## src/rtl/hdspsr_pwr_pkg.sv

```systemverilog
// Shared types for the HDSPSR power sequencer: FSM states and the 2-bit stable state codes.
package hdspsr_pwr_pkg;

  typedef enum logic [2:0] {
    ST_ACTIVE,
    ST_FS,
    ST_DS,
    ST_ENTER_FS,
    ST_ENTER_DS,
    ST_EXIT_DS,
    ST_EXIT_FS,
    ST_RST
  } pwr_state_e;

  localparam logic [1:0] PWR_ACTIVE = 2'b00;
  localparam logic [1:0] PWR_FS     = 2'b01;
  localparam logic [1:0] PWR_DS     = 2'b10;

  // The unused 2'b11 request code is folded into deepsleep.
  function automatic logic [1:0] decodeReq(input logic [1:0] req);
    case (req)
      2'b00:   return PWR_ACTIVE;
      2'b01:   return PWR_FS;
      default: return PWR_DS;
    endcase
  endfunction

endpackage

```

## src/rtl/hdspsr_pwr_bank_stepper.sv

```systemverilog
// Stagger counter plus bank index: one step pulse per bank every STAGGER_CYC cycles,
// then a done pulse one further STAGGER_CYC after the last bank.
module hdspsr_pwr_bank_stepper #(
  parameter int NUM_BANKS   = 4,
  parameter int STAGGER_CYC = 2,
  parameter int CNT_W       = 2,
  parameter int IDX_W       = $clog2(NUM_BANKS + 1)
) (
  input  logic             clk,
  input  logic             reset,
  input  logic             i_run,
  output logic             o_step,
  output logic             o_done,
  output logic [IDX_W-1:0] o_bankIdx
);

  localparam logic [CNT_W-1:0] CNT_LAST = CNT_W'(STAGGER_CYC - 1);
  localparam logic [IDX_W-1:0] IDX_LAST = IDX_W'(NUM_BANKS);

  logic [CNT_W-1:0] r_cnt;
  logic [IDX_W-1:0] r_idx;
  logic             w_tick;

  assign w_tick    = i_run && (r_cnt == '0);
  assign o_step    = w_tick && (r_idx != IDX_LAST);
  assign o_done    = w_tick && (r_idx == IDX_LAST);
  assign o_bankIdx = r_idx;

  // Clearing on done lets a chained transient state start its own bank 0 immediately.
  always_ff @(posedge clk) begin
    if (reset || !i_run || o_done) begin
      r_cnt <= '0;
      r_idx <= '0;
    end else begin
      r_cnt <= (r_cnt == CNT_LAST) ? '0 : r_cnt + CNT_W'(1);
      if (o_step) r_idx <= r_idx + IDX_W'(1);
    end
  end

endmodule

```

## src/rtl/hdspsr_pwr_seq.sv

```systemverilog
// hdspsr_pwr_seq: staggered per-bank fastsleep/deepsleep sequencer with array reset hold.
// Define HDSPSR_PWR_OVRD_SYNC_EN to pass the TDR override inputs through 2-flop synchronizers.
module hdspsr_pwr_seq
  import hdspsr_pwr_pkg::*;
#(
  parameter int NUM_BANKS   = 4,
  parameter int STAGGER_CYC = 2,
  parameter int RST_CYC     = 3
) (
  input  logic                 clk,
  input  logic                 reset,
  input  logic [1:0]           pwr_req,
  input  logic                 pwr_req_valid,
  output logic                 pwr_req_ready,
  output logic [1:0]           pwr_state,
  output logic                 pwr_busy,
  input  logic                 hdspsr_pwr_mgmt_ovrd_en,
  input  logic                 hdspsr_fastsleep_override,
  input  logic                 hdspsr_deepsleep_override,
  input  logic                 hdspsr_async_rst_override,
  output logic [NUM_BANKS-1:0] array_fastsleep,
  output logic [NUM_BANKS-1:0] array_deepsleep,
  output logic                 array_rst
);

  localparam int MAX_CYC = (STAGGER_CYC > RST_CYC) ? STAGGER_CYC : RST_CYC;
  localparam int CNT_W   = $clog2(MAX_CYC + 1);
  localparam int IDX_W   = $clog2(NUM_BANKS + 1);
  localparam logic [CNT_W-1:0] RST_LAST = CNT_W'(RST_CYC - 1);

  logic w_ovrdEn, w_fsOvrd, w_dsOvrd, w_rstOvrd;

`ifdef HDSPSR_PWR_OVRD_SYNC_EN
  logic [3:0] r_ovrdMeta;
  logic [3:0] r_ovrdSync;

  always_ff @(posedge clk) begin
    if (reset) begin
      r_ovrdMeta <= '0;
      r_ovrdSync <= '0;
    end else begin
      r_ovrdMeta <= {hdspsr_pwr_mgmt_ovrd_en, hdspsr_fastsleep_override,
                     hdspsr_deepsleep_override, hdspsr_async_rst_override};
      r_ovrdSync <= r_ovrdMeta;
    end
  end

  assign {w_ovrdEn, w_fsOvrd, w_dsOvrd, w_rstOvrd} = r_ovrdSync;
`else
  assign {w_ovrdEn, w_fsOvrd, w_dsOvrd, w_rstOvrd} = {hdspsr_pwr_mgmt_ovrd_en, hdspsr_fastsleep_override,
                                                      hdspsr_deepsleep_override, hdspsr_async_rst_override};
`endif

  pwr_state_e           r_state, w_nextState;
  logic [1:0]           r_req, r_goal, r_pwrState;
  logic                 r_viaDs;
  logic [CNT_W-1:0]     r_rstCnt;
  logic [NUM_BANKS-1:0] r_fs, r_ds;
  logic                 r_arrayRst;
  logic                 w_stable, w_ready, w_accept;
  logic [1:0]           w_ovrdTarget, w_target;
  logic                 w_stepRun, w_rstPulse, w_step, w_stepDone;
  logic [IDX_W-1:0]     w_bankIdx;
  logic [NUM_BANKS-1:0] w_bankSel;

  assign w_stable     = (r_state == ST_ACTIVE) || (r_state == ST_FS) || (r_state == ST_DS);
  assign w_ready      = w_stable && !w_ovrdEn;
  assign w_accept     = pwr_req_valid && w_ready;
  assign w_ovrdTarget = w_dsOvrd ? PWR_DS : (w_fsOvrd ? PWR_FS : PWR_ACTIVE);
  assign w_target     = w_ovrdEn ? w_ovrdTarget : (w_accept ? decodeReq(pwr_req) : r_req);
  assign w_bankSel    = NUM_BANKS'(1) << w_bankIdx;

  hdspsr_pwr_bank_stepper #(
    .NUM_BANKS  (NUM_BANKS),
    .STAGGER_CYC(STAGGER_CYC),
    .CNT_W      (CNT_W),
    .IDX_W      (IDX_W)
  ) u_stepper (
    .clk      (clk),
    .reset    (reset),
    .i_run    (w_stepRun),
    .o_step   (w_step),
    .o_done   (w_stepDone),
    .o_bankIdx(w_bankIdx)
  );

  always_ff @(posedge clk) begin
    if (reset) r_state <= ST_ACTIVE;
    else       r_state <= w_nextState;
  end

  // Transient states chain on the goal and origin captured while last stable.
  always_comb begin
    w_nextState = r_state;
    case (r_state)
      ST_ACTIVE:   if (w_target != PWR_ACTIVE) w_nextState = ST_ENTER_FS;
      ST_FS: begin
        if (w_target == PWR_DS)          w_nextState = ST_ENTER_DS;
        else if (w_target == PWR_ACTIVE) w_nextState = ST_EXIT_FS;
      end
      ST_DS:       if (w_target != PWR_DS) w_nextState = ST_EXIT_DS;
      ST_ENTER_FS: if (w_stepDone) w_nextState = (r_goal == PWR_DS) ? ST_ENTER_DS : ST_FS;
      ST_ENTER_DS: if (w_stepDone) w_nextState = ST_DS;
      ST_EXIT_DS:  if (w_stepDone) w_nextState = (r_goal == PWR_ACTIVE) ? ST_EXIT_FS : ST_FS;
      ST_EXIT_FS:  if (w_stepDone) w_nextState = r_viaDs ? ST_RST : ST_ACTIVE;
      ST_RST:      if (r_rstCnt == RST_LAST) w_nextState = ST_ACTIVE;
      default:     w_nextState = ST_ACTIVE;
    endcase
  end

  always_comb begin
    w_stepRun  = 1'b0;
    w_rstPulse = 1'b0;
    case (r_state)
      ST_ENTER_FS, ST_ENTER_DS, ST_EXIT_DS, ST_EXIT_FS: w_stepRun = 1'b1;
      ST_RST:  w_rstPulse = 1'b1;
      default: ;
    endcase
  end

  always_ff @(posedge clk) begin
    if (reset) begin
      r_req      <= PWR_ACTIVE;
      r_goal     <= PWR_ACTIVE;
      r_viaDs    <= 1'b0;
      r_pwrState <= PWR_ACTIVE;
      r_rstCnt   <= '0;
      r_arrayRst <= 1'b0;
    end else begin
      if (w_accept) r_req <= decodeReq(pwr_req);
      if (w_stable) begin
        r_goal  <= w_target;
        r_viaDs <= (r_state == ST_DS);
      end
      case (w_nextState)
        ST_ACTIVE: r_pwrState <= PWR_ACTIVE;
        ST_FS:     r_pwrState <= PWR_FS;
        ST_DS:     r_pwrState <= PWR_DS;
        default:   ;
      endcase
      if (r_state != ST_RST)        r_rstCnt <= '0;
      else if (r_rstCnt != RST_LAST) r_rstCnt <= r_rstCnt + CNT_W'(1);
      r_arrayRst <= w_rstPulse || (w_ovrdEn && w_rstOvrd);
    end
  end

  // Deepsleep is only set once all fastsleep bits are on and cleared before any fastsleep bit drops.
  always_ff @(posedge clk) begin
    if (reset) begin
      r_fs <= '0;
      r_ds <= '0;
    end else if (w_step) begin
      case (r_state)
        ST_ENTER_FS: r_fs <= r_fs | w_bankSel;
        ST_ENTER_DS: r_ds <= r_ds | w_bankSel;
        ST_EXIT_DS:  r_ds <= r_ds & ~w_bankSel;
        ST_EXIT_FS:  r_fs <= r_fs & ~w_bankSel;
        default:     ;
      endcase
    end
  end

  assign pwr_req_ready   = w_ready;
  assign pwr_busy        = !w_stable;
  assign pwr_state       = r_pwrState;
  assign array_fastsleep = r_fs;
  assign array_deepsleep = r_ds;
  assign array_rst       = r_arrayRst;

endmodule

```

## config.mk

```make
export PLATFORM = asap7
export DESIGN_NAME = hdspsr_pwr_seq
export DESIGN_NICKNAME = d
export VERILOG_FILES = /design/src/rtl/hdspsr_pwr_pkg.sv /design/src/rtl/hdspsr_pwr_bank_stepper.sv /design/src/rtl/hdspsr_pwr_seq.sv
export SDC_FILE = /design/constraint.sdc
export NUM_CORES = 1
export LEC_CHECK = 0
export BUFFER_PORTS_ARGS = -buffer_cell BUFx3_ASAP7_75t_R
export CELL_PAD_IN_SITES_DETAIL_PLACEMENT = 1
export CELL_PAD_IN_SITES_GLOBAL_PLACEMENT = 1
export CORE_MARGIN = 1
export CORE_UTILIZATION = 48
export CORNER = BC
export DETAILED_ROUTE_END_ITERATION = 10
export PLACE_DENSITY_LB_ADDON = 0.1
export SLEW_MARGIN = 20
export SYNTH_ARGS = -nofsm -noshare
export SYNTH_HDL_FRONTEND = slang
export SYNTH_SLANG_ARGS = --single-unit
```

## constraint.sdc

```tcl
# times in ps, capacitances in fF
create_clock -name clk -period 390 [get_ports clk]
set_input_delay 78 -clock clk [delete_from_list [all_inputs] [get_ports clk]]
set_output_delay 78 -clock clk [all_outputs]
set_load 5 [all_outputs]
```

==> impl_results.rst <==
.. list-table::
   :header-rows: 1

   * - Metric
     - Value
   * - Row count
     - 25
   * - Post-CTS Repair Setup Buffers
     - 0
   * - Min-Delay Endpoint
     - u_stepper.r_cnt[1]
   * - Slew at the pin closest to its max-slew limit
     - 77.91 ps
   * - M2 wire length
     - 188 µm
   * - Setup repair after global routing missed its margin
     - no
   * - Worst hold path type
     - flip-flop to flip-flop
   * - Number of antenna repair diodes
     - 0
   * - Total gr overflow
     - 0
   * - Final-layout worst hold slack
     - 42.50 ps
   * - H-tree lvl count
     - 1
   * - Capturing element type of the critical path
     - flip-flop
   * - Critical hold path startpoint
     - u_stepper.r_cnt[1]
   * - Via count of the first global-routing pass
     - 1708
   * - Number of gates resized after CTS
     - 0
   * - Boundary pin count
     - 22
   * - Overall die area
     - 79.42 µm²
   * - Count of routing violations after the opening detailed-route iteration
     - 38
   * - Layout area overhead
     - 13.16%
   * - Data required time of the critical path
     - 422 ps
   * - Post-layout utilization of the core
     - 0.5606
   * - Sort of element at the start of the critical path
     - flip-flop
   * - Time the final worst path needs with I/O delays and setup
     - 289.4 ps
   * - Final hold violations
     - 0
   * - Final clock skew
     - 3.831 ps
   * - Initial core utilization
     - 0.4954
   * - Post-synthesis average cell area
     - 0.1182 µm²
   * - Power per unit of standard cell area
     - 17490 nW/µm²
   * - Max-capacitance violation count
     - 0
   * - Flip-flop and latch count after synthesis
     - 26
   * - Die Height
     - 8.912 µm
   * - Clock transition at the registers of the reported paths
     - 34 ps
   * - Routability congestion estimate
     - 0.5298
   * - Buffer cell driving the clock tree root
     - BUFx2_ASAP7_75t_R
   * - Final ANT Viol Nets
     - 0
   * - Fill cells
     - 342
   * - Total routed wirelength
     - 447 µm
   * - Max IR drop VDD
     - 3.338 mV
   * - Commonest non-fill, non-tap cell in the layout
     - INVx1_ASAP7_75t_R
   * - CTS hold repair buffers
     - 0
   * - Yosys warning count
     - 1
   * - Area taken by multi-input logic gates
     - 13.40 µm²
   * - Kind of critical path
     - flip-flop to flip-flop
   * - Final clock period utilization by the worst path
     - 0.7421
   * - Commonest non-fill, non-tap cells in the layout
     - INVx1_ASAP7_75t_R, DFFHQNx1_ASAP7_75t_R, NAND2x1_ASAP7_75t_R
   * - Result of the run
     - finished, final reports clean
   * - Vias per Instance
     - 6.402
   * - Mapped cell area
     - 22.93 µm²
   * - Die extent in x
     - 8.912 µm
   * - Crit path largest cell delay
     - 72 ps
   * - Number of slew-limit violations in the final report
     - 0
   * - Pin count of the biggest net entering global routing
     - 15
   * - Critical register-to-register path startpoint
     - r_state[0]
   * - Maximum clock frequency
     - 3.455 GHz
   * - Cell with the biggest individual delay on the critical path
     - DFFHQNx1_ASAP7_75t_R
   * - Count of clock tree sinks
     - 26
   * - Endpoint arrival time on the critical path
     - 322 ps
   * - Wire length on M3
     - 218 µm
   * - Count of TritonRoute iterations in the first routing pass
     - 2
   * - CTS tree
     - built
   * - Count of cells along the worst register-to-register path
     - 8
   * - Count of port buffers added during placement
     - 21
   * - Drt drc
     - 0
   * - Insertion delay of the later-clocked pin in the worst-skew pair
     - 38 ps
   * - Final #Nets
     - 221
   * - Worst hold path cell count
     - 2
   * - Cell-by-cell listing of the critical path
     - OA21x2, INVx3, AND5x2, AO21x1, OA211x2, AND4x2, AND3x1, OA211x2
   * - Endpoint of the worst-slack reg-to-reg timing path
     - pwr_state[1]
   * - Share of the yosys chip area belonging to registers
     - 0.3306
   * - Total Routing Usage GR
     - 0.07284
   * - Leak Pwr
     - 16.26 nW
   * - Cell occurring most often along the worst timing path
     - OA211x2_ASAP7_75t_R
   * - Detail Placement HPWL
     - 354.4 µm
   * - Reg2Reg Setup Slack
     - 101 ps
   * - CP Max Fanout
     - 14
   * - Number of buffers inserted during clock tree synthesis
     - 3
   * - Proportion of layout cells with a drive suffix above 1
     - 0.3081
   * - Overall power
     - 0.4539 mW
   * - Number of nets in the synthesized netlist
     - 203
   * - First-pass GRT wire length
     - 744 µm
   * - Cell family with the largest share of critical-path delay
     - compound AO/OA/AOI/OAI gates
   * - DR WL/cell
     - 1.713 µm
   * - Buffer depth of the longest clock path
     - 2
   * - Core Region
     - 46.29 µm²
   * - Final setup viols
     - 0
   * - Total buffers and inverters traversed by the critical path
     - 1
   * - Max-slew headroom
     - 0.7565
   * - Gate count after technology mapping
     - 194
   * - Total area of sequential cells
     - 7.582 µm²
   * - M4 wirelength from detailed routing
     - 30 µm
   * - Via count of the routed design
     - 1671
   * - Unique cell type count in the Yosys netlist
     - 29
   * - TNS Setup
     - 0 ps
[flip-flops by register name, summed over array words and instances, names as in the netlist]
name                 flops
array_deepsleep          4
pwr_state                2
r_goal                   2
r_viaDs                  1
u_stepper.o_bankIdx      3
r_req                    2
array_rst                1
r_state                  3
u_stepper.r_cnt          2
array_fastsleep          4
r_rstCnt                 2
[worst register-to-register path, stage by stage, from the launching register on]
cell and delay [ps]:
DFFHQNx1_ASAP7_75t_R 72, OA21x2_ASAP7_75t_R 36, INVx3_ASAP7_75t_R 20, AND5x2_ASAP7_75t_R 43
AO21x1_ASAP7_75t_R 23, OA211x2_ASAP7_75t_R 21, AND4x2_ASAP7_75t_R 32, AND3x1_ASAP7_75t_R 20
OA211x2_ASAP7_75t_R 19
[metal layers]
| metal | vias up | GRT usage | part of all wire |
|---|---|---|---|
| M7 | - | 0 | 0 |
| M6 | 0 | 0 | 0 |
| M5 | 0 | 0.01978 | 0.022 |
| M4 | 15 | 0.02046 | 0.067 |
| M3 | 61 | 0.1514 | 0.49 |
| M2 | 896 | 0.1595 | 0.42 |
| M1 | 699 | - | - |
[area by class of cell]
type                            count  area share
Inverter                           30     0.05169
Clock buffer                        4     0.01292
Multi-Input combinational cell    130      0.5163
Tap cell                           50     0.05618
Timing Repair Buffer               21     0.07079
Sequential cell                    26      0.2921
[how the worst max path moves through the flow]
stage,to,cells past startpoint,from
finish,pwr_state[1],8,r_state[0]
global route,pwr_state[1],8,r_state[0]
CTS,pwr_state[1],8,r_state[0]
detailed placement,pwr_state[1],8,r_state[0]
global placement,pwr_state[1],8,r_state[0]
floorplan,pwr_state[1],8,hdspsr_pwr_mgmt_ovrd_en
[report_power, final]
group,switching (mW),internal [mW],total (mW)
clock,0.0322,0.0167,0.0489
sequential,0.0343,0.131,0.166
combinational,0.130,0.109,0.239
total,0.196,0.257,0.454
[synth_stat cells, drive strengths merged]
master   n  share of area
NAND2   22          0.084
AND5     1          0.013
NAND3    3          0.021
AO31     1          0.010
AND4     6          0.027
AND2    10          0.038
BUF      8          0.027
OAI22    1         0.0064
AO32     1         0.0051
OR3     14          0.053
OR5      1         0.0051
AOI211   2          0.015
OR2      5          0.019
OA211   14          0.071
XNOR2    3          0.021
AO221    1         0.0064
OA31     1         0.0095
OAI21    2          0.010
INV     30          0.058
OA21     3          0.013
AOI21    2          0.010
NOR2     7          0.027
DFFHQN  26           0.33
AND3    11          0.042
AO21    13          0.050
OR4      6          0.027
[per-stage QoR]
step	cells	instance area (µm²)	setup WS [ps]
global placement	257	25.62	107.5
global route	261	25.95	91.24
finish	261	25.95	100.6
detailed placement	257	25.62	100.7
floorplan	194	22.93	133.2
CTS	261	25.95	102.3
[cell families after synthesis]
| kind of cell | count (synthesis) | share of synthesized area |
|---|---|---|
| DFF | 26 | 0.3306 |
| xor gates and xnor gates | 3 | 0.02098 |
| AOI/OAI and AO/OA | 41 | 0.2072 |
| buffers and inverters | 38 | 0.08519 |
| and+or+nand+nor | 86 | 0.3560 |
Note: power is estimated with default switching activity, not from simulation.
